File: src/rtl/mon_pkg.sv
// mon_pkg: shared definitions for the monitor-link transmit path.
//   - Opcode bytes that form the top byte of every outbound packet.
//   - packet_t: the 40-bit packet presented to the Sender (bit 39 = MSB).
//   - state_t:  scheduler FSM states.
//   - src_t:    which pending source owns the packet currently being issued.
//   - make_packet(): builds {opcode, payload, 16'h0000}.
package mon_pkg;

    localparam logic [7:0] OP_POWER_ON = 8'hC0;
    localparam logic [7:0] OP_SND_REQ  = 8'h07;
    localparam logic [7:0] OP_KBD      = 8'hC5;
    localparam logic [7:0] OP_MOUSE    = 8'hC6;

    // One keyboard/mouse queue entry is {is_mouse, data[15:0]}.
    localparam int KB_ENTRY_W = 17;

    typedef logic [39:0] packet_t;

    typedef enum logic [1:0] {
        IDLE,
        ISSUE,
        GAP
    } state_t;

    typedef enum logic [1:0] {
        SRC_PO,
        SRC_SND,
        SRC_KB
    } src_t;

    function automatic packet_t make_packet(input logic [7:0] op, input logic [15:0] payload);
        return {op, payload, 16'h0000};
    endfunction

endpackage

File: src/rtl/mon_tx_fifo.sv
// mon_tx_fifo: synchronous FIFO, DEPTH entries of WIDTH bits.
//   clk, reset : clock, synchronous active-high reset (clears pointers only)
//   push, wdata: write request and data; accepted when not full, or when a
//                pop happens in the same cycle (full + push + pop is legal)
//   pop        : read request; ignored when empty
//   rdata      : head entry (valid while empty = 0)
//   full, empty: occupancy flags
// DEPTH must be a power of two >= 2.
module mon_tx_fifo #(
    parameter int DEPTH = 4,
    parameter int WIDTH = 17
) (
    input  logic             clk,
    input  logic             reset,
    input  logic             push,
    input  logic [WIDTH-1:0] wdata,
    input  logic             pop,
    output logic [WIDTH-1:0] rdata,
    output logic             full,
    output logic             empty
);

    localparam int AW = $clog2(DEPTH);

    // Pointers carry one extra wrap bit so full and empty are distinguishable.
    logic [AW:0]      wr_ptr;
    logic [AW:0]      rd_ptr;
    logic [WIDTH-1:0] mem [DEPTH];
    logic             do_push;
    logic             do_pop;

    assign empty   = (wr_ptr == rd_ptr);
    assign full    = (wr_ptr[AW] != rd_ptr[AW]) && (wr_ptr[AW-1:0] == rd_ptr[AW-1:0]);
    assign do_pop  = pop && !empty;
    assign do_push = push && (!full || do_pop);
    assign rdata   = mem[rd_ptr[AW-1:0]];

    // NOTE: sequential state uses non-blocking assignments so every register
    // samples the pre-edge values, independent of block ordering.
    always_ff @(posedge clk) begin
        if (reset) begin
            wr_ptr <= '0;
            rd_ptr <= '0;
        end else begin
            if (do_push) wr_ptr <= wr_ptr + 1'b1;
            if (do_pop)  rd_ptr <= rd_ptr + 1'b1;
        end
    end

    // NOTE: the storage array is deliberately not reset; the pointers alone
    // define which entries are valid, and an unreset array maps onto plain RAM.
    always_ff @(posedge clk) begin
        if (do_push) mem[wr_ptr[AW-1:0]] <= wdata;
    end

endmodule

File: src/rtl/mon_tx_scheduler.sv
// mon_tx_scheduler: arbitrates power-on, sample-request and keyboard/mouse
// packets onto the Sender's single 40-bit port and enforces an idle gap of
// GAP_CYCLES mon_clk cycles after every accepted packet.
//   mon_clk       : link clock
//   reset         : synchronous active-high reset
//   power_on_req  : pulse, request a power-on packet (coalesced while pending)
//   kb_valid      : pulse, a keyboard/mouse event {kb_is_mouse, kb_data}
//   snd_req_mode  : sample-request mode; low cancels a pending sample request
//   snd_req_tick  : pulse, request one sample-request packet (mode must be 1)
//   out_data      : registered packet, changes only on IDLE -> ISSUE
//   out_valid     : registered, high from IDLE -> ISSUE until acceptance
//   out_ready     : Sender accepts the packet this cycle
//   kb_overflow   : registered pulse, a keyboard event was dropped (queue full)
//   drop_count    : only with MON_TX_DROP_COUNT_EN; saturating count of
//                   kb_overflow pulses
// Priority in IDLE: power-on > sample request > keyboard queue.
module mon_tx_scheduler
    import mon_pkg::*;
#(
    parameter int KB_DEPTH   = 4,
    parameter int GAP_CYCLES = 16
) (
    input  logic        mon_clk,
    input  logic        reset,
    input  logic        power_on_req,
    input  logic        kb_valid,
    input  logic        kb_is_mouse,
    input  logic [15:0] kb_data,
    input  logic        snd_req_mode,
    input  logic        snd_req_tick,
    output logic [39:0] out_data,
    output logic        out_valid,
    input  logic        out_ready,
    output logic        kb_overflow
`ifdef MON_TX_DROP_COUNT_EN
    ,
    output logic [7:0]  drop_count
`endif
);

    localparam int CNT_W = (GAP_CYCLES > 1) ? $clog2(GAP_CYCLES) : 1;
    localparam logic [CNT_W-1:0] GAP_LOAD = CNT_W'(GAP_CYCLES - 1);

    state_t                 state;
    src_t                   owner;
    logic [CNT_W-1:0]       gap_cnt;
    logic                   po_pend;
    logic                   snd_pend;
    logic                   snd_active;
    logic                   accept;

    logic [KB_ENTRY_W-1:0]  kb_rdata;
    logic                   kb_full;
    logic                   kb_empty;
    logic                   kb_pop;
    logic                   kb_drop;

    packet_t                win_pkt;
    src_t                   win_src;
    logic                   any_pend;

    // A pending sample request only counts while the mode is still high, so a
    // falling mode cancels it in the very cycle it is seen low.
    assign snd_active = snd_pend && snd_req_mode;
    assign any_pend   = po_pend || snd_active || !kb_empty;
    assign accept     = (state == ISSUE) && out_ready;

    // The queue entry moves into the out_data register when it wins, freeing
    // its slot immediately; the issuing packet is owned by the output register.
    assign kb_pop  = (state == IDLE) && !po_pend && !snd_active && !kb_empty;
    assign kb_drop = kb_valid && kb_full && !kb_pop;

    mon_tx_fifo #(
        .DEPTH (KB_DEPTH),
        .WIDTH (KB_ENTRY_W)
    ) u_kb_fifo (
        .clk   (mon_clk),
        .reset (reset),
        .push  (kb_valid),
        .wdata ({kb_is_mouse, kb_data}),
        .pop   (kb_pop),
        .rdata (kb_rdata),
        .full  (kb_full),
        .empty (kb_empty)
    );

    // NOTE: every signal written here gets a default first, so no path leaves
    // it unassigned and no latch is inferred.
    always_comb begin
        win_src = SRC_KB;
        win_pkt = make_packet(kb_rdata[16] ? OP_MOUSE : OP_KBD, kb_rdata[15:0]);
        if (po_pend) begin
            win_src = SRC_PO;
            win_pkt = make_packet(OP_POWER_ON, 16'h0000);
        end else if (snd_active) begin
            win_src = SRC_SND;
            win_pkt = make_packet(OP_SND_REQ, 16'h0000);
        end
    end

    // Pending flags: a new request wins over a same-cycle clear, so a request
    // landing on the acceptance cycle is served by the next packet.
    always_ff @(posedge mon_clk) begin
        if (reset) begin
            po_pend  <= 1'b0;
            snd_pend <= 1'b0;
        end else begin
            po_pend  <= power_on_req || (po_pend && !(accept && owner == SRC_PO));
            snd_pend <= snd_req_mode &&
                        (snd_req_tick || (snd_pend && !(accept && owner == SRC_SND)));
        end
    end

    always_ff @(posedge mon_clk) begin
        if (reset) begin
            kb_overflow <= 1'b0;
        end else begin
            kb_overflow <= kb_drop;
        end
    end

    always_ff @(posedge mon_clk) begin
        if (reset) begin
            state     <= IDLE;
            owner     <= SRC_PO;
            gap_cnt   <= '0;
            out_data  <= '0;
            out_valid <= 1'b0;
        end else begin
            case (state)
                IDLE: begin
                    if (any_pend) begin
                        out_data  <= win_pkt;
                        out_valid <= 1'b1;
                        owner     <= win_src;
                        state     <= ISSUE;
                    end
                end
                ISSUE: begin
                    if (out_ready) begin
                        out_valid <= 1'b0;
                        gap_cnt   <= GAP_LOAD;
                        state     <= GAP;
                    end
                end
                GAP: begin
                    if (gap_cnt == '0) begin
                        state <= IDLE;
                    end else begin
                        gap_cnt <= gap_cnt - CNT_W'(1);
                    end
                end
                default: state <= IDLE;
            endcase
        end
    end

`ifdef MON_TX_DROP_COUNT_EN
    always_ff @(posedge mon_clk) begin
        if (reset) begin
            drop_count <= 8'h00;
        end else if (kb_drop && drop_count != 8'hFF) begin
            drop_count <= drop_count + 8'h01;
        end
    end
`endif

endmodule

File: config.mk
export PLATFORM = ihp-sg13g2
export DESIGN_NAME = mon_tx_scheduler
export DESIGN_NICKNAME = d
export VERILOG_FILES = /design/src/rtl/mon_pkg.sv /design/src/rtl/mon_tx_fifo.sv /design/src/rtl/mon_tx_scheduler.sv
export SDC_FILE = /design/constraint.sdc
export NUM_CORES = 1
export LEC_CHECK = 0
export BUFFER_PORTS_ARGS = -buffer_cell sg13g2_buf_2
export CAP_MARGIN = 20
export CORE_AREA = 20 20 172 175
export CTS_CLUSTER_DIAMETER = 120
export DETAILED_ROUTE_END_ITERATION = 6
export DIE_AREA = 0 0 192 195
export RECOVER_POWER = 25
export SETUP_SLACK_MARGIN = 0.3
export SLEW_MARGIN = 25
export SYNTH_ARGS = -nofsm -noshare
export SYNTH_HDL_FRONTEND = slang
export SYNTH_HIERARCHICAL = 1
export SYNTH_SLANG_ARGS = --single-unit
File: constraint.sdc
create_clock -name mon_clk -period 4.8 [get_ports mon_clk]
set_input_delay 0.48 -clock mon_clk [delete_from_list [all_inputs] [get_ports mon_clk]]
set_output_delay 0.48 -clock mon_clk [all_outputs]
set_load 0.02 [all_outputs]
==> impl_metrics.yaml, run 1 <==
setup_path:
  crit_slowest_cell: "nor3_1"
  cp_top_family: "simple AND/OR/NAND/NOR gates"
  cp_slowest_stage_delay_ns: 0.36
  required_ns: 4.98
  critPathLaunchType: "register"
  worstPathArrival_ns: 2.54
  cp_num_buf_inv: 3
  crit_path_max_fanout: 8
  crit_path_end_kind: "register"
  path_class: "register to register"
  crit_chain: "xnor2_1 -> and3_1 -> a21oi_1 -> and2_1 -> inv_1 -> and4_1 -> nor3_1 -> buf_1 -> buf_1 -> mux2_1"
  crit_top_cell: "buf_1"
cts:
  cts-root-buf: "buf_8"
  path_clk_slew_ns: 0.03
  ctsResizeCount: 0
  cts_setup_buffers: 0
  clkSinkCount: 108
  htree_levels: 4
  clk_latency_ns: 0.30
  cts_buffers: 17
  cts_hold_buf: 0
  cts_tree: "done"
  cts_max_path_buffers: 2
die:
  initial_core_util: 0.3953
  dieWidth_um: 192
  die_area_um2: 37440
  core_area_um2: 22930
  num_io_pins: 66
  tapCellCount: 0
  die_height_um: 195
  rows: 40
outcome:
  violations: "max-fanout violations"
  status: "complete, but fails checks"
logic_synthesis:
  synth_top_area_share: 0.5837
  yosysTopAreaCell: "dfrbpq_1"
  synth.distinct_cells: 39
  synth_cells: 387
  synth-seq-cells: 108
  syn_avg_cell_area_um2: 23.42
  synth.area.top_cells: "dfrbpq_1, mux2_1, mux4_1, o21ai_1, buf_1"
  ys_seq_area_frac: 0.5837
  syn_area_um2: 9065
  yosysWarnings: 4
pwr:
  power_w: 0.002525
  vdd_ir_drop_max_v: 0.003296
  p_per_area_nw_per_um2: 230.8
  p_leak_nw: 812.9
sta:
  hold_viol_final: 0
  drv_fanout: 1
  clock.fmax_mhz: 423.8
  slew_headroom: 0.8439
  tightest_slew_ns: 0.3913
  rsz0062_at_grt: "no"
  skew_ns: 0.007761
  fin_tns_setup_ns: 0
  setup_violations: 0
  finalMaxSlewViolations: 0
  fin_crit_ns: 2.359
  fin_crit_sh: 0.4915
global_route:
  antenna_found_initial: 0
  grt_pass1_vias: 3499
  grt_pass1_wl_um: 23560
  grt_max_degree: 17
  grt_usage: 0.05604
  grt-ovfl-total: 0
route:
  drt_iter0_markers: 156
  routed_wl_um: 15060
  dr.pass1.iters: 4
  vias: 3188
  wl_per_cell_um: 26.71
  routed_via_density: 5.652
  drtAntennaViolNets: 0
  drc: 0
final_layout:
  layout_common_cells: "dfrbpq_1, tiehi, mux2_1"
  area_growth_pct: 20.66
  diodes: 0
  drive_above_1_share: 0.1028
  fillers: 1299
  nets: 586
placed_design:
  numPortBuffers: 46
  dp_hpwl_um: 11940
  gp_congestion: 0.5178
worst_hold_path:
  hold_class: "register to register"
job:
  cap_violations: 0
## registers in the layout, summed over array words and instances, names as in the netlist, named ones only
| register | count |
|---|---|
| gap_cnt | 4 |
| kb_overflow | 1 |
| out_data | 20 |
| out_valid | 1 |
| owner | 2 |
| po_pend | 1 |
| snd_pend | 1 |
| state | 2 |
| u_kb_fifo/mem | 68 |
| u_kb_fifo/rd_ptr | 3 |
| u_kb_fifo/wr_ptr | 3 |
## Yosys cell counts
cell type  instances
dfrbpq_1         108
mux2_1            64
buf_1             28
o21ai_1           25
nand2_1           22
mux4_1            17
nand4_1           16
a21oi_1           11
buf_2             11
inv_1             11
mux2_2             8
nor2b_1            7
a221oi_1           6
nor4_1             6
and2_1             4
nor2_1             4
nand3_1            3
nor3_1             3
or3_1              3
xnor2_1            3
a21oi_2            2
and3_1             2
buf_4              2
buf_8              2
nor2b_2            2
or2_1              2
or3_2              2
tiehi              2
a21o_1             1
and4_1             1
inv_4              1
nand2_2            1
nand2b_1           1
nand3b_1           1
nor3_2             1
nor4_2             1
or4_2              1
tielo              1
xor2_1             1
## final timing paths
check                      startpoint                    to  slack, ns  depth (start not counted)
setup / recovery  u_kb_fifo/wr_ptr[1]  u_kb_fifo/mem[3][11]       2.44                         10
hold / removal           out_data[28]          out_data[28]       0.29                          2
setup reg to reg  u_kb_fifo/wr_ptr[1]  u_kb_fifo/mem[3][11]       2.44                         10
hold reg to reg          out_data[28]          out_data[28]       0.29                          2
## tightest hold or removal path: stages (launching register included)
cell and delay [ns]:
dfrbpq_1 0.17, nand2_1 0.04, o21ai_1 0.05
## where the power goes
group | switching, W | internal [W]
clock | 0.000253 | 0.000501
combinational | 0.000119 | 0.000146
sequential | 0.0000649 | 0.00144
## logic make-up after synthesis
kind of cell / after synthesis / share of synthesized area
other cells: 3 / 0.002402
compound gates: 45 / 0.05024
mux: 89 / 0.2172
buf+inv: 55 / 0.04964
xor+xnor: 4 / 0.006405
simple gates: 83 / 0.09047
flops: 108 / 0.5837
## final cells by class
type	count	area, um2	area share
flip-flops and latches	108	5291	0.4837
multi-input cells	221	3297	0.3014
tie cells	127	921.7	0.08427
clock buffers	17	749.3	0.06851
repair buffers	75	586.1	0.05358
inverters	12	70.76	0.006470
clock inverters	4	21.77	0.001991
## layer usage
layer,vias to the layer above,wire length (um),GRT usage
Metal3,44,7460,0.1001
Metal5,-,0,0
Metal1,1708,-,-
Metal2,1436,7377,0.1253
Metal4,0,227,0.0009387
## metrics by stage
| step | std cells | hold slack, ns | setup slack [ns] | utilization | area [um2] |
|---|---|---|---|---|---|
| floorplan | 511 | 0.2827 | 2.963 | - | 9965 |
| global placement | 543 | 0.2841 | 2.512 | 0.4453 | 10210 |
| detailed placement | 543 | 0.2876 | 2.442 | 0.4453 | 10210 |
| CTS | 564 | 0.2952 | 2.531 | 0.4790 | 10980 |
| global route | 564 | 0.3095 | 2.231 | 0.4769 | 10940 |
| finish | 564 | 0.2896 | 2.441 | 0.4769 | 10940 |
Power figures use the tool's default switching activity.
==> run 2: changes to the inputs <==
Settings changed: ABC_AREA set to 1, CORE_AREA 20 20 172 175 to 20 20 180 183, DIE_AREA 0 0 192 195 to 0 0 200 203.
Clock period 4.8 ns to 2.35 ns, I/O delays scaled along.
==> run 2 against run 1 <==
  * The flow still finishes with violations (max-fanout violations)
  * Largest power group unchanged
  * Critical endpoint is now u_kb_fifo/mem[2][11]
  * Largest cell class unchanged
  * Critical path type unchanged
  * Worst hold slack got worse by 0.18 ns
  * Clock skew decreased by 0.0023 ns
  * Flip-flop and latch count unchanged
  * Utilization decreased by 1.2 points
  * First-iteration DRC count increased by 48%
==> impl_metrics.yaml, run 2 <==
cts:
  htree_levels: 4
  cts_max_path_buffers: 2
  ctsResizeCount: 0
  cts_setup_buffers: 0
  cts-root-buf: "buf_8"
  cts_tree: "done"
  cts_hold_buf: 0
  cts_buffers: 17
  path_clk_slew_ns: 0.03
  clk_latency_ns: 0.30
  clkSinkCount: 108
pwr:
  p_sw_w: 0.001103
  swShare: 0.2052
  comb_power_share: 0.127
  clkPwrFrac: 0.288
  p_per_area_nw_per_um2: 456.0
  power_frac_seq: 0.586
  internal_power_w: 0.004270
  p_leak_nw: 894.9
  vdd_ir_drop_max_v: 0.003768
global_route:
  grt_pass1_wl_um: 29130
  grt_usage: 0.06249
  gr-usage-metal3: 0.1077
  grtUsagemetal2: 0.1455
  grt-ovfl-total: 0
  top_usage_layer: "Metal2"
  antenna_found_initial: 0
  grt_pass1_vias: 4637
  grt_max_degree: 17
  grt_use_metal4: 0
placed_design:
  gp_congestion: 0.4747
  dp_cells: 803
  numPortBuffers: 46
  dp_hpwl_um: 14580
outcome:
  violations: "max-fanout violations"
  status: "complete, but fails checks"
setup_path:
  crit_chain: "xor2_1 -> nor2_2 -> nand2_1 -> inv_1 -> nor2_2 -> nand2_1 -> inv_1 -> inv_1 -> nand3_1 -> buf_1 -> nand3_1 -> buf_1 -> nand2_1 -> nand2_1"
  worst-path-stages: 14
  crit_path_end_kind: "register"
  worstPathArrival_ns: 2.12
  cp_slowest_stage_delay_ns: 0.25
  startpoint: "u_kb_fifo/wr_ptr[0]"
  crit_path_end: "u_kb_fifo/mem[2][11]"
  crit_path_max_fanout: 8
  cp_num_buf_inv: 5
  cp_top_family: "simple AND/OR/NAND/NOR gates"
  critPathLaunchType: "register"
  required_ns: 2.53
  r2r_end: "u_kb_fifo/mem[2][11]"
  r2r_setup_slack_ns: 0.41
  r2r_cells: 14
  crit_slowest_cell: "dfrbpq_1"
  crit_top_cell: "nand2_1"
  path_class: "register to register"
  rr_startpoint: "u_kb_fifo/wr_ptr[0]"
sta:
  finalMaxSlewViolations: 0
  skew_ns: 0.005415
  slew_headroom: 0.8239
  hold_viol_final: 0
  tightest_slew_ns: 0.4415
  clock.fmax_mhz: 514.2
  fin_crit_ns: 1.945
  drv_fanout: 1
  fin_tns_setup_ns: 0
  fin_crit_sh: 0.8275
  rsz0062_at_grt: "no"
  setup_violations: 0
logic_synthesis:
  synth_top_area_share: 0.5241
  synth_cells: 639
  synth.distinct_cells: 28
  synth.area.top_cells: "dfrbpq_1, nand2_1, nand4_1, a21oi_1, buf_1"
  syn_area_um2: 10100
  synth_commonest_cells: "nand2_1, dfrbpq_1, nand4_1"
  yosysMostFrequentCell: "nand2_1"
  synth-seq-cells: 108
  yosys_most_used_dff: "dfrbpq_1"
  yosysTopAreaCell: "dfrbpq_1"
  ys_seq_area_frac: 0.5241
  yosysWarnings: 4
  syn_avg_cell_area_um2: 15.80
die:
  core_area_um2: 25380
  die_height_um: 203
  initial_core_util: 0.3978
  dieWidth_um: 200
  tapCellCount: 0
  rows: 42
  die_area_um2: 40600
  num_io_pins: 66
final_layout:
  drive_above_1_share: 0.1092
  fin_cells: 824
  largest_reg_flops: 68
  final_common_cell: "nand2_1"
  diodes: 0
  nets: 846
  area_growth_pct: 16.75
  final_util: 0.4645
  layout_common_cells: "nand2_1, dfrbpq_1, tiehi"
route:
  wl_per_cell_um: 22.43
  dr.pass1.iters: 5
  drt_iter0_markers: 231
  drtAntennaViolNets: 0
  routed_via_density: 5.399
  vias: 4449
  drc: 0
  routed_wl_um: 18480
worst_hold_path:
  hold_class: "input port to register"
job:
  cap_violations: 0
## run 2: through the flow
step | setup WS, ns | total power [W] | hold slack [ns] | cell area (um2)
3_3_place_gp | 0.5783 | 0.003852 | 0.2772 | 11070
2_1_floorplan | 0.9265 | 0.003696 | 0.2648 | 11000
4_1_cts | 0.5165 | 0.005436 | 0.08479 | 11840
3_5_place_dp | 0.5328 | 0.003869 | 0.2800 | 11070
6_report | 0.4053 | 0.005374 | 0.1125 | 11790
5_1_grt | 0.1934 | 0.005613 | 0.08887 | 11790
## run 2: cells by family (layout without fill, tap and decap cells)
logic type | Yosys count | in the layout | share of synthesized area
AND/OR/NAND/NOR | 313 | 313 | 0.2597
other | 3 | 127 | 0.002157
XOR/XNOR | 4 | 4 | 0.005752
flip-flops | 108 | 108 | 0.5241
AO/OA/AOI/OAI | 107 | 107 | 0.1092
buffers and inverters | 104 | 165 | 0.09904
## run 2: metal layers
layer / wire length [um] / up-vias
Metal1: - / 2424
Metal5: 0 / -
Metal4: 272 / 0
Metal3: 8536 / 56
Metal2: 9670 / 1969
## run 2: power groups by stage
stage	combinational [W]	sequential, W	clock (W)
after CTS	0.000699	0.00315	0.00159
after floorplan	0.000551	0.00314	0
after detailed placement	0.000696	0.00317	0
after global placement	0.000683	0.00317	0
final	0.000681	0.00315	0.00155
after global routing	0.000787	0.00318	0.00165
## run 2: area by class of cell
class / count / area (um2)
inverters: 41 / 234.1
clock inverters: 4 / 21.77
clock buffers: 17 / 749.3
fillers: 1569 / 13590
multi-input cells: 424 / 3776
flip-flops and latches: 108 / 5291
repair buffers: 103 / 792.9
tie cells: 127 / 921.7
## run 2: worst min-delay path, delay by kind of cell
kind | cells | cell delay [ns]
AO/OA/AOI/OAI | 1 | 0.05
buffers and inverters | 2 | 0.09
## run 2: how the worst min path moves through the flow
stage,depth (start not counted),slack (ns),start,endpoint
3_3_place_gp,2,0.28,u_kb_fifo/mem[2][9],u_kb_fifo/mem[2][9]
3_5_place_dp,2,0.28,u_kb_fifo/mem[1][5],u_kb_fifo/mem[1][5]
6_report,3,0.11,power_on_req,po_pend
4_1_cts,2,0.08,reset,gap_cnt[2]
2_1_floorplan,2,0.26,u_kb_fifo/mem[0][10],u_kb_fifo/mem[0][10]
5_1_grt,2,0.09,reset,out_valid
==> run 3: changes to the inputs <==
Clock period 2.35 ns to 1.74 ns, I/O delays scaled along.
==> run 3 against run 2 <==
  * The flow still finishes with violations (max-fanout violations)
  * Maximum frequency is 28% higher
  * Final cell count grew 6.3%
  * Non-clock buffer count rose by 52
  * Register-to-register slack lost 0.19 ns
  * Final area grew 6.1%
  * Setup slack lost 0.19 ns
  * Via count is 4.6% higher
  * Critical endpoint is now kb_overflow
  * Largest power group unchanged
  * Highest routed layer unchanged
==> impl_metrics.yaml, run 3 (synthesized netlist as in run 2, its figures left out) <==
sta:
  clock.fmax_mhz: 657.3
  slew_headroom: 0.8940
  rsz0062_at_grt: "yes"
  fin_tns_setup_ns: 0
  setup_violations: 0
  skew_ns: 0.004327
  hold_viol_final: 0
  fin_crit_sh: 0.8743
  fin_crit_ns: 1.521
  finalMaxSlewViolations: 0
  tightest_slew_ns: 0.2657
  drv_fanout: 1
die:
  tapCellCount: 0
  dieWidth_um: 200
  initial_core_util: 0.3978
  die_height_um: 203
  die_area_um2: 40600
  core_area_um2: 25380
  rows: 42
  num_io_pins: 66
pwr:
  comb_power_share: 0.143
  swShare: 0.2098
  p_per_area_nw_per_um2: 593.6
  p_sw_w: 0.001557
  p_leak_nw: 861.3
  vdd_ir_drop_max_v: 0.01264
  power_frac_seq: 0.574
  clkPwrFrac: 0.283
  internal_power_w: 0.005863
outcome:
  violations: "max-fanout violations"
  status: "complete, but fails checks"
cts:
  clk_latency_ns: 0.30
  clkSinkCount: 108
  cts_tree: "done"
  htree_levels: 4
  cts_buffers: 17
  cts-root-buf: "buf_8"
  cts_max_path_buffers: 2
  cts_hold_buf: 0
  path_clk_slew_ns: 0.03
setup_path:
  worstPathArrival_ns: 1.69
  critPathLaunchType: "register"
  crit_path_max_fanout: 4
  crit_path_end_kind: "register"
  required_ns: 1.91
  path_class: "register to register"
placed_design:
  gp_congestion: 0.4745
  dp_hpwl_um: 14630
  numPortBuffers: 46
  placed_area_um2: 11200
route:
  dr.pass1.iters: 5
  drc: 0
  drtAntennaViolNets: 0
  wl_per_cell_um: 22.25
  routed_wl_um: 19490
  routed_via_density: 5.314
  drt_iter0_markers: 286
  vias: 4655
global_route:
  grt_pass1_vias: 4562
  grtUsagemetal2: 0.1537
  grt_max_degree: 17
  grt_pass1_wl_um: 29520
  grt_use_metal4: 0.0001074
  grt_usage: 0.06433
  antenna_found_initial: 0
  top_usage_layer: "Metal2"
  gr-usage-metal3: 0.1077
  grt-ovfl-total: 0
final_layout:
  area_growth_pct: 23.83
  nets: 898
  diodes: 0
  drive_above_1_share: 0.1712
  largest_reg_flops: 68
  fillers: 1515
  final_common_cell: "nand2_1"
  fin_area_um2: 12500
  layout_common_cells: "nand2_1, tiehi, buf_1"
job:
  cap_violations: 0
worst_hold_path:
  hold_class: "input port to register"
==> run 3: worst paths after layout <==
check / end / cells past startpoint / from / slack [ns]
max: kb_overflow / 14 / u_kb_fifo/rd_ptr[0] / 0.22
min reg2reg: u_kb_fifo/mem[0][15] / 2 / u_kb_fifo/mem[0][15] / 0.28
max reg2reg: kb_overflow / 14 / u_kb_fifo/rd_ptr[0] / 0.22
min: snd_pend / 3 / snd_req_tick / 0.05
==> run 3: area by class of cell <==
cell class,count,area (um2),share of cell area
flip-flops and latches,108,5302,0.4241
multi-input cells,424,3877,0.3102
repair buffers,155,1386,0.1109
tie cells,127,921.7,0.07373
clock buffers,17,749.3,0.05994
inverters,41,243.1,0.01945
clock inverters,4,21.77,0.001742
==> run 3: what timing repair did <==
action | in CTS | in global routing
pin swaps | 4 | 14
resized for setup | 18 | 51
setup buffers | 16 | 26
cloned | 0 | 0
endpoints found under the setup margin | 93 | 94
==> run 3: per-stage QoR <==
stage	util	instances	total power, W	hold slack (ns)	worst slack (ns)
after floorplan	-	763	0.004991	0.2267	0.3165
after global placement	0.4413	813	0.005208	0.2762	0.1676
after detailed placement	0.4413	813	0.005230	0.2787	0.1136
after CTS	0.4785	850	0.007381	0.03568	0.3021
after global routing	0.4926	876	0.007747	0.03871	0.1344
final	0.4926	876	0.007420	0.05189	0.2187
==> run 3: critical path: stages, from the launching register on <==
cell      delay [ns]
dfrbpq_2        0.20
xor2_1          0.11
buf_1           0.08
buf_1           0.07
buf_1           0.06
buf_1           0.06
buf_1           0.06
buf_1           0.07
buf_1           0.08
buf_1           0.07
buf_1           0.07
buf_1           0.07
nor3_1          0.18
nand3_1         0.12
nor2_1          0.09
==> run 3: metal layers <==
metal / wire (um) / vias up
Metal5: 0 / -
Metal1: - / 2531
Metal3: 8723 / 102
Metal2: 10180 / 2022
Metal4: 584 / 0
==> run 3: power by group through the flow <==
stage / clock [W] / combinational, W / sequential, W
floorplan: 0 / 0.000745 / 0.00425
global placement: 0 / 0.000929 / 0.00428
detailed placement: 0 / 0.000948 / 0.00428
CTS: 0.00214 / 0.000985 / 0.00425
global route: 0.00223 / 0.00121 / 0.00430
finish: 0.00210 / 0.00106 / 0.00426
